### src/rtl/axis_dds_pkg.sv
// Shared widths for the DDS sample path (DDS -> scaler -> FIFO / DAC formatter).
package axis_dds_pkg;
   localparam int SAMPLE_W   = 20;
   localparam int SCALE_W    = 16;
   localparam int SCALE_FRAC = 15;
   localparam int OUT_W      = 32;
   localparam int UNITY_GAIN = 1 << SCALE_FRAC;
endpackage

### src/rtl/axis_amp_scaler_round_sat.sv
// Combinational round-half-up, clamp to OUT_SAMPLE_W and sign-extend to OUT_W.
// The fixed-point product feeds in here; this block is shared with the DAC formatter.
module round_sat #(
   parameter int P_W          = 37,
   parameter int SCALE_FRAC   = 15,
   parameter int OUT_SAMPLE_W = 20,
   parameter int OUT_W        = 32
) (
   input  logic signed [P_W-1:0] p,
   output logic [OUT_W-1:0]      res,
   output logic                  sat
);
   // One guard bit so adding the rounding constant cannot wrap.
   localparam int RW = P_W + 1;
   localparam logic signed [RW-1:0] MAX_V = {{(RW-OUT_SAMPLE_W+1){1'b0}}, {(OUT_SAMPLE_W-1){1'b1}}};
   localparam logic signed [RW-1:0] MIN_V = {{(RW-OUT_SAMPLE_W+1){1'b1}}, {(OUT_SAMPLE_W-1){1'b0}}};

   logic signed [RW-1:0]           p_ext;
   logic signed [RW-1:0]           r;
   logic signed [OUT_SAMPLE_W-1:0] clamped;

   assign p_ext = RW'(p);

   generate
      if (SCALE_FRAC > 0) begin : g_round
         localparam logic signed [RW-1:0] HALF = {{(RW-1){1'b0}}, 1'b1} << (SCALE_FRAC - 1);
         assign r = (p_ext + HALF) >>> SCALE_FRAC;
      end else begin : g_no_round
         assign r = p_ext;
      end
   endgenerate

   always_comb begin
      sat     = 1'b0;
      clamped = r[OUT_SAMPLE_W-1:0];
      if (r > MAX_V) begin
         clamped = MAX_V[OUT_SAMPLE_W-1:0];
         sat     = 1'b1;
      end else if (r < MIN_V) begin
         clamped = MIN_V[OUT_SAMPLE_W-1:0];
         sat     = 1'b1;
      end
   end

   assign res = OUT_W'(clamped);
endmodule

### src/rtl/axis_amp_scaler.sv
// DDS sample gain stage: capture -> multiply -> round/saturate, 3-stage AXI-Stream
// pipeline with full backpressure, bypass packing and a sticky saturation counter.
module axis_amp_scaler #(
   parameter int IN_W         = 24,
   parameter int SAMPLE_W     = axis_dds_pkg::SAMPLE_W,
   parameter int SCALE_W      = axis_dds_pkg::SCALE_W,
   parameter int SCALE_FRAC   = axis_dds_pkg::SCALE_FRAC,
   parameter int OUT_SAMPLE_W = 20,
   parameter int OUT_W        = axis_dds_pkg::OUT_W,
   parameter int CNT_W        = 16
) (
   input  logic               aclk,
   input  logic               areset,
   input  logic [SCALE_W-1:0] amp_scale,
   input  logic               bypass,
   input  logic               sat_clr,
   input  logic [IN_W-1:0]    s_axis_tdata,
   input  logic               s_axis_tvalid,
   output logic               s_axis_tready,
   output logic [OUT_W-1:0]   m_axis_tdata,
   output logic               m_axis_tvalid,
   input  logic               m_axis_tready,
   output logic [CNT_W-1:0]   sat_count
);
   localparam int P_W = SAMPLE_W + SCALE_W + 1;

   logic [3:1]                vld_pipe_q, vld_pipe_d;
   logic                      adv1, adv2, adv3;
   logic signed [SAMPLE_W-1:0] s1_sample_q, s1_sample_d;
   logic [SCALE_W-1:0]        s1_scale_q, s1_scale_d;
   logic                      s1_byp_q, s1_byp_d;
   logic signed [P_W-1:0]     s2_prod_q, s2_prod_d;
   logic signed [SAMPLE_W-1:0] s2_sample_q, s2_sample_d;
   logic                      s2_byp_q, s2_byp_d;
   logic [OUT_W-1:0]          s3_data_q, s3_data_d;
   logic [CNT_W-1:0]          sat_cnt_q, sat_cnt_d;
   logic signed [P_W-1:0]     smp_ext, scl_ext;
   logic [OUT_W-1:0]          rs_res;
   logic                      rs_sat;

   generate
      if (IN_W > SAMPLE_W) begin : g_hi_bits
         logic unused_hi;
         assign unused_hi = ^s_axis_tdata[IN_W-1:SAMPLE_W];
      end
   endgenerate

   round_sat #(
      .P_W          (P_W),
      .SCALE_FRAC   (SCALE_FRAC),
      .OUT_SAMPLE_W (OUT_SAMPLE_W),
      .OUT_W        (OUT_W)
   ) u_round_sat (
      .p   (s2_prod_q),
      .res (rs_res),
      .sat (rs_sat)
   );

   always_comb begin
      adv3 = ~vld_pipe_q[3] | m_axis_tready;
      adv2 = ~vld_pipe_q[2] | adv3;
      adv1 = ~vld_pipe_q[1] | adv2;

      vld_pipe_d[1] = adv1 ? s_axis_tvalid : vld_pipe_q[1];
      vld_pipe_d[2] = adv2 ? vld_pipe_q[1] : vld_pipe_q[2];
      vld_pipe_d[3] = adv3 ? vld_pipe_q[2] : vld_pipe_q[3];

      s1_sample_d = s1_sample_q;
      s1_scale_d  = s1_scale_q;
      s1_byp_d    = s1_byp_q;
      if (adv1 && s_axis_tvalid) begin
         s1_sample_d = s_axis_tdata[SAMPLE_W-1:0];
         s1_scale_d  = amp_scale;
         s1_byp_d    = bypass;
      end

      // Gain is unsigned: zero-extend it so the signed multiply sees a positive value.
      smp_ext     = P_W'(s1_sample_q);
      scl_ext     = signed'(P_W'(s1_scale_q));
      s2_prod_d   = s2_prod_q;
      s2_sample_d = s2_sample_q;
      s2_byp_d    = s2_byp_q;
      if (adv2 && vld_pipe_q[1]) begin
         s2_prod_d   = smp_ext * scl_ext;
         s2_sample_d = s1_sample_q;
         s2_byp_d    = s1_byp_q;
      end

      s3_data_d = s3_data_q;
      sat_cnt_d = sat_cnt_q;
      if (adv3 && vld_pipe_q[2]) begin
         s3_data_d = s2_byp_q ? OUT_W'(s2_sample_q) : rs_res;
         if (!s2_byp_q && rs_sat && !(&sat_cnt_q))
            sat_cnt_d = sat_cnt_q + 1'b1;
      end
      if (sat_clr)
         sat_cnt_d = '0;
   end

   always_ff @(posedge aclk or posedge areset) begin
      if (areset) begin
         vld_pipe_q  <= '0;
         s1_sample_q <= '0;
         s1_scale_q  <= '0;
         s1_byp_q    <= 1'b0;
         s2_prod_q   <= '0;
         s2_sample_q <= '0;
         s2_byp_q    <= 1'b0;
         s3_data_q   <= '0;
         sat_cnt_q   <= '0;
      end else begin
         vld_pipe_q  <= vld_pipe_d;
         s1_sample_q <= s1_sample_d;
         s1_scale_q  <= s1_scale_d;
         s1_byp_q    <= s1_byp_d;
         s2_prod_q   <= s2_prod_d;
         s2_sample_q <= s2_sample_d;
         s2_byp_q    <= s2_byp_d;
         s3_data_q   <= s3_data_d;
         sat_cnt_q   <= sat_cnt_d;
      end
   end

   assign s_axis_tready = adv1;
   assign m_axis_tvalid = vld_pipe_q[3];
   assign m_axis_tdata  = s3_data_q;
   assign sat_count     = sat_cnt_q;
endmodule

### config.mk
export PLATFORM = ihp-sg13g2
export DESIGN_NAME = axis_amp_scaler
export DESIGN_NICKNAME = d
export VERILOG_FILES = /design/src/rtl/axis_dds_pkg.sv /design/src/rtl/axis_amp_scaler_round_sat.sv /design/src/rtl/axis_amp_scaler.sv
export SDC_FILE = /design/constraint.sdc
export NUM_CORES = 1
export LEC_CHECK = 0
export BUFFER_PORTS_ARGS = -buffer_cell sg13g2_buf_2
export CORE_MARGIN = 22
export CORE_UTILIZATION = 60
export DETAILED_ROUTE_END_ITERATION = 8
export GPL_ROUTABILITY_DRIVEN = 1
export PLACE_DENSITY = 0.79
export SLEW_MARGIN = 5
export SYNTH_ARGS = -nofsm -noshare
export SYNTH_HDL_FRONTEND = slang
export SYNTH_SLANG_ARGS = --single-unit
### constraint.sdc
create_clock -name aclk -period 3.88 [get_ports aclk]
set_clock_uncertainty 0.15 [all_clocks]
set_input_delay 0.582 -clock aclk [delete_from_list [all_inputs] [get_ports aclk]]
set_output_delay 0.582 -clock aclk [all_outputs]
set_load 0.005 [all_outputs]
==> key figures, run 1 <==
Critical path
  • R2R depth: 34
  • RR Endpoint: s2_prod_q[28]
  • R2R Path Start: s1_sample_q[5]
  • Worst path required time: between 3 and 4 ns
  • CP Class: reg2reg
  • Crit Path Max Fanout: 6
  • Reg-to-reg slack, setup: -0.98 ns
  • CP max stage delay: 0.25 ns
  • Crit-path slowest cell: xnor2_1
  • CP most frequent cell: buf_1
  • Worst setup EP type: register
  • Crit path DAT: 4.96 ns
  • Critical path launch point type: register

Hold path
  • Worst min-delay path class: reg2reg
  • HP Start: m_axis_tdata[12]
  • Min-Delay Endpoint: m_axis_tdata[12]
  • Worst Hold Depth: 2

Die
  • Initial Util: 60.66%
  • Tap Cells: 0
  • Die X: 299.9 µm
  • Vert. Die Dim: 299.9 µm
  • Die area: about 90000 µm²
  • Row count: 67
  • Core ar.: ~65000 µm²
  • Ports: 96

Synthesis
  • Post-synthesis sequential area ratio: around 15%
  • Share of the synthesized area in the top cell type: between 10% and 20%
  • XOR/XNOR Fraction of Synth Area: 23.45%
  • Post-Syn Area: 39300 µm²
  • Mux cell area share after synthesis: under 10%
  • Post-Syn Nets: 3508
  • Compound-Gate Fraction of Synth Area: 20.53%
  • Mapped Avg Cell Area: 11.35 µm²
  • Synth Register Bits: 120
  • Ys Warns: 1
  • Synthesized instance count: 3462
  • Area leader, netlist: xnor2_1
  • Largest family of logic cells by synthesized area: simple AND/OR/NAND/NOR gates
  • Simple-gate share of the synthesized area: about 30%
  • Yosys cell types: 36
  • Top post-synthesis cells by area: xnor2_1 (17%), dfrbpq_1 (15%), nand2_1 (11%)

Detailed routing
  • Routed Antenna Nets: 0
  • Avg Vias per Cell: 6.789
  • Post-Route WL: 126100 µm
  • TritonRoute pass-1 iters: 7
  • WL per Instance: 27.58 µm
  • DR DRC count: 0
  • DRT Metal2 WL: 54950 µm
  • Metal3 wire length: 44280 µm
  • Vias: 31030
  • Initial drt markers: between 3000 and 4000
  • Metal4 WL: 25860 µm

Timing
  • Setup violations, final: 20
  • Worst-margin pin slew: 0.3403 ns
  • Pins over their fanout limit: 1
  • RSZ-0062 raised after global routing: yes
  • Hold violation count in the final report: 0
  • F_max: slightly above 200 MHz
  • Final Cycle Share: 125.3%
  • Min Tclk post-route: 4.861 ns
  • Slew headroom: 86.43%
  • Max-slew violations: 0
  • Final setup margin: -0.9806 ns

Global route
  • Initial antenna violation count: 0
  • First-pass GRT wire length: 171600 µm
  • Largest net degree at the start of global routing: 17
  • Number of global-route vias before repair: around 26000
  • Global route total overflow: 0
  • GRT Total Usage: 15.78%

Final layout
  • Non-Filler Instances: 4571
  • Layout area overhead: 26.53%
  • # fillers: 2661
  • N_diodes: 0
  • Multi-input logic area: 30060 µm²
  • Nets@finish: 4611
  • Share of cells above drive strength 1: 9.823%
  • Reg area: 5911 µm²

Job
  • Max-cap check violation count: 0

CTS
  • Hold Buf Count CTS: 0
  • Clock root cell: buf_8
  • Sink Count: 120
  • Htree depth: 5
  • CTS tree: done
  • CTS max path bufs: 3
  • Clock latency on the worst-skew pair: roughly 0.38 ns
  • CTS Buf Count: 49
  • Worst-path clk slew: 0.04 ns

Place
  • RD Place Congestion: just over 0.5
  • I/O Buffers: 91
  • Placed cells: 4332
  • Hpwl dp: 82320 µm

Status
  • Failing checks: max-fanout violations, negative setup slack
  • Status: finished, violations left
-- synthesized netlist by cell type (all sizes together) --
cell type and count:
a22oi 83, a21oi 265, and3 16, a21o 75, o21ai 369, xnor2 472, xor2 163, a221oi 30
mux2 51, and4 10, or4 7, buf 347, dfrbpq 120, nand3 80, inv 100, nand3b 16
nand2 578, or3 11, nand2b 60, nor4 14, nor2b 51, nor2 279, or2 60, nor3 43
and2 98, nand4 64
-- worst max-delay path: cells and delay by family (launching register included) --
family                    cells  cell delay (ns)
AOI/OAI and AO/OA             7             0.99
xor gates and xnor gates      9             1.61
buffers and inverters        15             1.52
DFF                           1             0.22
and+or+nand+nor               3             0.25
-- layout make-up --
class	count	share of cell area, %
Multi-Input combinational cell	2895	60.45
Sequential cell	120	11.89
Inverter	100	1.098
Clock buffer	49	3.025
Timing Repair Buffer	1399	23.45
Clock inverter	8	0.08757
-- logic make-up after synthesis --
| family | count (synthesis) |
|---|---|
| AOI/OAI and AO/OA | 822 |
| xor gates and xnor gates | 635 |
| buffers and inverters | 447 |
| DFF | 120 |
| muxes | 51 |
| and+or+nand+nor | 1387 |
-- repair_timing --
action | 4_1_cts | 5_1_grt
setup endpoints to repair | 16 | 26
setup buffers | 115 | 83
cloned | 0 | 0
resized for setup | 99 | 92
pin swaps | 124 | 140
-- layer usage --
layer   share of wire [%]  GRT usage, %  vias up
Metal1                  -             -    13760
Metal4                 21         3.954      189
Metal2                 44         41.20    13730
Metal3                 35         20.66     3350
Metal5               0.79             0        -
-- through the flow --
step,TNS [ns],hold slack (ns),utilization (%),setup slack [ns],instance area [µm²]
3_3_place_gp,-1.958,0.1217,70.97,-0.3393,45980
4_1_cts,-3.218,0.1342,75.29,-0.3759,48780
6_report,-12.36,0.1423,76.75,-0.9806,49730
5_1_grt,-17.53,0.1274,76.75,-1.188,49730
3_5_place_dp,-3.946,0.1250,70.97,-0.5329,45980
2_1_floorplan,0,0.1132,-,0.01703,39300
-- how the worst max path moves through the flow --
stage | from | endpoint | slack, ns | cells after the start
2_1_floorplan | s1_scale_q[8] | s2_prod_q[34] | 0.02 | 30
3_3_place_gp | s1_sample_q[7] | s2_prod_q[36] | -0.34 | 29
3_5_place_dp | s1_sample_q[6] | s2_prod_q[34] | -0.53 | 29
4_1_cts | s1_scale_q[5] | s2_prod_q[36] | -0.38 | 35
5_1_grt | s1_sample_q[5] | s2_prod_q[28] | -1.19 | 34
6_report | s1_sample_q[5] | s2_prod_q[28] | -0.98 | 34
-- sequential cells by signal, summed over array words and instances (netlist names) --
register and count:
s2_byp_q 1, s1_scale_q 16, s1_byp_q 1, s1_sample_q 20, s2_sample_q 20, m_axis_tdata 20
vld_pipe_q 3, s2_prod_q 23, sat_count 16
-- placed cells by master (no fill, tap or decap), types with 10 or more instances in the layout --
master / netlist / final
buf_1: 249 / 1112
nand2_1: 573 / 546
xnor2_1: 472 / 472
o21ai_1: 369 / 369
nor2_1: 278 / 265
a21oi_1: 260 / 231
buf_2: 50 / 205
xor2_1: 163 / 163
inv_1: 100 / 107
dfrbpq_1: 120 / 102
and2_1: 98 / 98
buf_8: 17 / 86
a22oi_1: 83 / 83
nand3_1: 80 / 80
a21o_1: 75 / 75
nand4_1: 64 / 64
or2_1: 60 / 60
nand2b_1: 59 / 58
mux2_1: 51 / 51
nor2b_1: 51 / 48
nor3_1: 42 / 39
a21oi_2: 5 / 34
nand2_2: 5 / 32
a221oi_1: 30 / 30
buf_4: 28 / 27
buf_16: 3 / 18
dfrbpq_2: 0 / 18
nand3b_1: 16 / 16
and3_1: 16 / 16
nor2_2: 1 / 14
or3_1: 11 / 11
and4_1: 10 / 10
Power of run 1 is not shown: default switching activity piles up to over one toggle a cycle in this logic, so the estimate is an artifact.
==> run 2, diff against run 1 <==
--- a/config.mk
+++ b/config.mk
@@ -11,6 +11,7 @@
 export DETAILED_ROUTE_END_ITERATION = 8
 export GPL_ROUTABILITY_DRIVEN = 1
 export PLACE_DENSITY = 0.79
+export SETUP_SLACK_MARGIN = 0.2
 export SLEW_MARGIN = 5
 export SYNTH_ARGS = -nofsm -noshare
 export SYNTH_HDL_FRONTEND = slang
==> key figures, run 2 (same netlist as run 1, synthesis figures left out) <==
Global route
  • First-pass GRT wire length: 166500 µm (was 171600 µm)
  • Largest net degree at the start of global routing: 17 (unchanged)
  • Initial antenna violation count: 0 (unchanged)
  • Number of global-route vias before repair: 25740 (was 26020)
  • GRT Total Usage: 15.10% (was 15.78%)
  • Global route total overflow: 0 (unchanged)

CTS
  • Htree depth: 5 (unchanged)
  • Hold Buf Count CTS: 0 (unchanged)
  • CTS Buf Count: 49 (unchanged)
  • Clock latency on the worst-skew pair: 0.38 ns (about the same)
  • CTS max path bufs: 3 (unchanged)
  • Sink Count: 120 (unchanged)
  • CTS tree: done (unchanged)
  • Worst-path clk slew: 0.04 ns (about the same)
  • Clock root cell: buf_8 (unchanged)

Die
  • Die X: 299.9 µm (unchanged)
  • Core ar.: 64790 µm² (unchanged)
  • Die area: 89960 µm² (unchanged)
  • Tap Cells: 0 (unchanged)
  • Row count: 67 (unchanged)
  • Ports: 96 (unchanged)
  • Vert. Die Dim: 299.9 µm (unchanged)
  • Initial Util: 60.66% (unchanged)

Timing
  • RSZ-0062 raised after global routing: yes (unchanged)
  • Final setup margin: -0.8202 ns (was -0.9806 ns)
  • Min Tclk post-route: 4.700 ns (was 4.861 ns)
  • Max-slew violations: 0 (unchanged)
  • Hold violation count in the final report: 0 (unchanged)
  • Final Cycle Share: 121.1% (was 125.3%)
  • F_max: 212.8 MHz (was 205.7 MHz)
  • Slew headroom: 84.81% (was 86.43%)
  • Setup violations, final: 20 (unchanged)
  • Pins over their fanout limit: 1 (unchanged)
  • Worst-margin pin slew: 0.3810 ns (was 0.3403 ns)

Detailed routing
  • Vias: 30510 (was 31030)
  • Routed Antenna Nets: 0 (unchanged)
  • WL per Instance: 26.88 µm (was 27.58 µm)
  • TritonRoute pass-1 iters: 5 (was 7)
  • Initial drt markers: 3478 (was 3396)
  • Post-Route WL: 122200 µm (was 126100 µm)
  • Avg Vias per Cell: 6.711 (was 6.789)
  • DR DRC count: 0 (unchanged)

Final layout
  • Commonest non-fill, non-tap cells in the layout: buf_1 (1082), nand2_1 (556), xnor2_1 (472) (was buf_1 (1112), nand2_1 (546), xnor2_1 (472))
  • # fillers: 2715 (was 2661)
  • Max reg flops: 23 (unchanged)
  • Share of cells above drive strength 1: 9.855% (was 9.823%)
  • Multi-input logic area: 30050 µm² (was 30060 µm²)
  • Most common cell after layout, fill and taps aside: buf_1 (unchanged)
  • Design area: 49540 µm² (was 49730 µm²)
  • Reg area: 5910 µm² (was 5911 µm²)
  • Largest Register: s2_prod_q (unchanged)
  • Nets@finish: 4586 (was 4611)
  • Layout area overhead: 26.05% (was 26.53%)
  • N_diodes: 0 (unchanged)

Place
  • I/O Buffers: 91 (unchanged)
  • Placement Cell Area: 45620 µm² (was 45980 µm²)
  • RD Place Congestion: 0.5342 (was 0.5171)
  • Hpwl dp: 82270 µm (was 82320 µm)

Hold path
  • Worst min-delay path class: reg2reg (unchanged)

Critical path
  • Crit path DAT: 4.78 ns (was 4.96 ns)
  • Crit Path Max Fanout: 8 (was 6)
  • Crit-path slowest cell: o21ai_1 (was xnor2_1)
  • Critical path launch point type: register (unchanged)
  • CP Class: reg2reg (unchanged)
  • Worst setup EP type: register (unchanged)
  • CP delay by family, top: compound AO/OA/AOI/OAI gates (was XOR/XNOR gates)
  • Worst path required time: 3.96 ns (was 3.98 ns)
  • CP bufs+invs: 11 (was 15)
  • CP max stage delay: 0.24 ns (was 0.25 ns)
  • Reg-to-reg slack, setup: -0.82 ns (was -0.98 ns)

Status
  • Failing checks: max-fanout violations, negative setup slack (unchanged)
  • Status: finished, violations left (unchanged)

Job
  • Max-cap check violation count: 0 (unchanged)
## run 2: changes by cell type in the layout (fill, tap and decap cells not counted), moves of 5 or more
cell     change
nand2_1     +10
buf_2       +19
nand2_2     -10
buf_8        -8
buf_4       -11
buf_1       -30
buf_16       +5
## run 2: worst min-delay path: cells and delay by family, from the launching register on
kind	cells	cell delay, ns
compound gates	1	0.04
flops	1	0.17
simple gates	1	0.04
## run 2: through the flow
step           utilization, %  worst slack (ns)  hold slack [ns]  std cells  setup TNS, ns
2_1_floorplan               -            0.1542           0.1132       3462              0
3_3_place_gp            70.41           -0.3772           0.1230       4306         -2.182
3_5_place_dp            70.41           -0.5928           0.1273       4306         -4.341
4_1_cts                 74.81           -0.2638           0.1334       4474         -2.108
5_1_grt                 76.46           -0.9941           0.1515       4546         -14.55
6_report                76.46           -0.8202           0.1321       4546         -12.00
## run 2: per-layer routing
| layer | up-vias | global-route usage (%) | share of wire [%] | wire length, µm |
|---|---|---|---|---|
| Metal2 | 13590 | 39.07 | 45 | 54890 |
| Metal4 | 97 | 3.010 | 18 | 22220 |
| Metal3 | 3120 | 20.66 | 36 | 44560 |
| Metal5 | - | 0 | 0.42 | 511 |
| Metal1 | 13700 | - | - | - |
## run 2: layout make-up
| type | count | share of cell area, % |
|---|---|---|
| flip-flops and latches | 120 | 11.93 |
| clock inverters | 8 | 0.08789 |
| clock buffers | 49 | 3.036 |
| multi-input cells | 2895 | 60.65 |
| repair buffers | 1374 | 23.20 |
| inverters | 100 | 1.099 |
## run 2: timing repair
| action | 4_1_cts | 5_1_grt |
|---|---|---|
| endpoints found under the hold margin | 0 | 0 |
| setup endpoints to repair | 19 | 44 |
| pin swaps | 141 | 138 |
| gates resized for setup | 106 | 89 |
| setup buffers | 111 | 72 |
## run 2: worst paths after layout
kind,from,to,cells after the start
setup / recovery,s1_scale_q[9],s2_prod_q[31],33
hold / removal,m_axis_tdata[4],m_axis_tdata[4],2
setup reg to reg,s1_scale_q[9],s2_prod_q[31],33
hold reg to reg,m_axis_tdata[4],m_axis_tdata[4],2
max in group asynchronous,areset,m_axis_tdata[16],6
min in group asynchronous,areset,sat_count[4],2
Power of run 2 is left out for the same reason.
==> run 3, diff against run 2 <==
--- a/config.mk
+++ b/config.mk
@@ -5,12 +5,13 @@
 export SDC_FILE = /design/constraint.sdc
 export NUM_CORES = 1
 export LEC_CHECK = 0
+export ABC_AREA = 1
 export BUFFER_PORTS_ARGS = -buffer_cell sg13g2_buf_2
 export CORE_MARGIN = 22
 export CORE_UTILIZATION = 60
 export DETAILED_ROUTE_END_ITERATION = 8
 export GPL_ROUTABILITY_DRIVEN = 1
-export PLACE_DENSITY = 0.79
+export PLACE_DENSITY = 0.76
 export SETUP_SLACK_MARGIN = 0.2
 export SLEW_MARGIN = 5
 export SYNTH_ARGS = -nofsm -noshare
==> constraint.sdc (replaced) <==
create_clock -name aclk -period 4.9 [get_ports aclk]
set_clock_uncertainty 0.15 [all_clocks]
set_input_delay 0.735 -clock aclk [delete_from_list [all_inputs] [get_ports aclk]]
set_output_delay 0.735 -clock aclk [all_outputs]
set_load 0.005 [all_outputs]
==> key figures, run 3 <==
Die
  • Vert. Die Dim: 286.7 µm (was 299.9 µm)
  • Tap Cells: 0 (unchanged)
  • Ports: 96 (unchanged)
  • Row count: 64 (was 67)
  • Core ar.: 58640 µm² (was 64790 µm²)
  • Die area: 82170 µm² (was 89960 µm²)
  • Die X: 286.7 µm (was 299.9 µm)
  • Initial Util: 60.25% (was 60.66%)

Critical path
  • Worst path required time: 4.99 ns (was 3.96 ns)
  • CP max stage delay: 0.25 ns (was 0.24 ns)
  • CP Class: reg2reg (unchanged)
  • Crit-path slowest cell: dfrbpq_2 (was o21ai_1)
  • R2R depth: 42 (was 33)
  • Crit path DAT: 4.43 ns (was 4.78 ns)
  • Worst setup EP type: register (unchanged)
  • Critical path launch point type: register (unchanged)
  • CP most frequent cell: nand2_2
  • Crit Path Max Fanout: 8 (unchanged)

Synthesis
  • Post-Syn Nets: 3188 (was 3508)
  • Top_reg_cell synth: dfrbpq_1 (unchanged)
  • Mapped Avg Cell Area: 11.24 µm² (was 11.35 µm²)
  • Top post-synthesis cells by area: dfrbpq_1 (17%), xnor2_1 (14%), nand2_1 (13%) (was xnor2_1 (17%), dfrbpq_1 (15%), nand2_1 (11%))
  • Post-Syn Area: 35330 µm² (was 39300 µm²)
  • Synthesized instance count: 3142 (was 3462)
  • Ys Warns: 1 (unchanged)
  • Commonest cells post-synth: nand2_1 (629), inv_1 (344), xnor2_1 (332), xor2_1 (250), nor2_1 (246) (was nand2_1 (573), xnor2_1 (472), o21ai_1 (369), nor2_1 (278), a21oi_1 (260))
  • Area leader, netlist: dfrbpq_1 (was xnor2_1)
  • Synth Register Bits: 120 (unchanged)
  • Cell with the most instances after synthesis: nand2_1 (unchanged)
  • Post-synthesis sequential area ratio: 16.64% (was 14.96%)
  • Share of the synthesized area in the top cell type: 16.64% (was 17.43%)
  • Yosys cell types: 33 (was 36)

Global route
  • First-pass GRT wire length: 108600 µm (was 166500 µm)
  • Number of global-route vias before repair: 18230 (was 25740)
  • Initial antenna violation count: 0 (unchanged)
  • Global route total overflow: 0 (unchanged)
  • Largest net degree at the start of global routing: 17 (unchanged)
  • GRT Total Usage: 10.73% (was 15.10%)

Final layout
  • Nets@finish: 3348 (was 4586)
  • N_diodes: 0 (unchanged)
  • Share of cells above drive strength 1: 10.37% (was 9.855%)
  • Commonest non-fill, non-tap cells in the layout: nand2_1 (627), inv_1 (351), xnor2_1 (332) (was buf_1 (1082), nand2_1 (556), xnor2_1 (472))
  • Largest Register: s2_prod_q (unchanged)
  • Layout area overhead: 4.612% (was 26.05%)
  • Most common cell after layout, fill and taps aside: nand2_1 (was buf_1)
  • Max reg flops: 23 (unchanged)
  • # fillers: 3297 (was 2715)

CTS
  • CTS tree: done (unchanged)
  • Sink Count: 120 (unchanged)
  • CTS Buf Count: 49 (unchanged)
  • Clock root cell: buf_8 (unchanged)
  • CTS max path bufs: 3 (unchanged)
  • Clock latency on the worst-skew pair: 0.37 ns (was 0.38 ns)
  • Htree depth: 5 (unchanged)
  • Worst-path clk slew: 0.02 ns (was 0.04 ns)

Status
  • Status: finished, violations left (unchanged)
  • Failing checks: max-fanout violations (was max-fanout violations, negative setup slack)

Timing
  • Hold violation count in the final report: 0 (unchanged)
  • F_max: 230.4 MHz (was 212.8 MHz)
  • RSZ-0062 raised after global routing: yes (unchanged)
  • Setup TNS: 0 ns (was -12.00 ns)
  • Worst-margin pin slew: 0.4039 ns (was 0.3810 ns)
  • Setup violations, final: 0 (was 20)
  • Min Tclk post-route: 4.340 ns (was 4.700 ns)
  • Slew headroom: 83.89% (was 84.81%)
  • Pins over their fanout limit: 1 (unchanged)
  • Final Cycle Share: 88.58% (was 121.1%)
  • Max-slew violations: 0 (unchanged)

Hold path
  • Worst min-delay path class: reg2reg (unchanged)
  • Worst Hold Depth: 2 (unchanged)

Detailed routing
  • Vias: 19110 (was 30510)
  • Avg Vias per Cell: 5.776 (was 6.711)
  • Initial drt markers: 894 (was 3478)
  • DR DRC count: 0 (unchanged)
  • TritonRoute pass-1 iters: 4 (was 5)
  • WL per Instance: 20.65 µm (was 26.88 µm)
  • Routed Antenna Nets: 0 (unchanged)
  • Post-Route WL: 68310 µm (was 122200 µm)

Place
  • RD Place Congestion: 0.5038 (was 0.5342)
  • I/O Buffers: 91 (unchanged)
  • Hpwl dp: 56820 µm (was 82270 µm)

Job
  • Max-cap check violation count: 0 (unchanged)
run 3: changes by cell type in the layout (fill, tap and decap cells not counted), moves of 87 or more:
cell | previous run | this run
nand3_1 | 80 | 169
xnor2_1 | 472 | 332
buf_1 | 1082 | 135
inv_1 | 108 | 351
o21ai_1 | 369 | 142
xor2_1 | 163 | 250
nand2_2 | 22 | 112
buf_2 | 224 | 113
run 3: logic make-up (layout without fill, tap and decap cells):
| kind of cell | count (synthesis) | after routing | share of synthesized area [%] |
|---|---|---|---|
| AO/OA/AOI/OAI | 471 | 471 | 13.06 |
| flip-flops | 120 | 120 | 16.64 |
| multiplexers | 29 | 29 | 1.489 |
| buffers and inverters | 506 | 672 | 11.72 |
| AND/OR/NAND/NOR | 1434 | 1434 | 33.18 |
| XOR/XNOR | 582 | 582 | 23.91 |
run 3: area by class of cell:
type | instances | area, µm² | area share [%]
multi-input cells | 2516 | 25340 | 68.56
inverters | 354 | 1958 | 5.297
clock buffers | 49 | 1504 | 4.070
flip-flops and latches | 120 | 5895 | 15.95
clock inverters | 8 | 43.55 | 0.1178
repair buffers | 261 | 2221 | 6.009
run 3: final timing paths:
check                            startpoint                to  slack [ns]
setup / recovery             s1_sample_q[5]     s2_prod_q[35]        0.56
hold / removal             m_axis_tdata[11]  m_axis_tdata[11]        0.14
setup reg to reg             s1_sample_q[5]     s2_prod_q[35]        0.56
hold reg to reg            m_axis_tdata[11]  m_axis_tdata[11]        0.14
max in group asynchronous            areset   s1_sample_q[11]        2.93
min in group asynchronous            areset      sat_count[6]        0.50
run 3: through the flow:
step                      instances  area, µm²  utilization (%)  hold WS [ns]  setup slack [ns]
after CTS                      3276      36530            62.30        0.1417            0.4090
after floorplan                3142      35330                -        0.1180             1.338
after detailed placement       3219      34990            59.66        0.1337            0.4401
after global routing           3308      36960            63.03        0.1487            0.1771
final                          3308      36960            63.03        0.1411            0.5595
after global placement         3219      34990            59.66        0.1323            0.5888
run 3: what timing repair did:
action | in CTS | in global routing
resized for setup | 0 | 57
setup endpoints to repair | 0 | 6
setup buffers | 0 | 32
hold buffers | 0 | 0
run 3: critical path: cells and delay by family, from the launching register on:
kind | cells | cell delay (ns)
and+or+nand+nor | 28 | 1.92
xor gates and xnor gates | 10 | 1.52
buffers and inverters | 4 | 0.38
DFF | 1 | 0.25
run 3: layer usage:
metal | wire [µm] | up-vias | GRT usage, %
Metal5 | 29 | - | 0
Metal4 | 3771 | 4 | 0.4410
Metal3 | 28260 | 564 | 16.44
Metal2 | 36250 | 8380 | 27.26
Metal1 | - | 10160 | -
Power of run 3 is left out for the same reason.
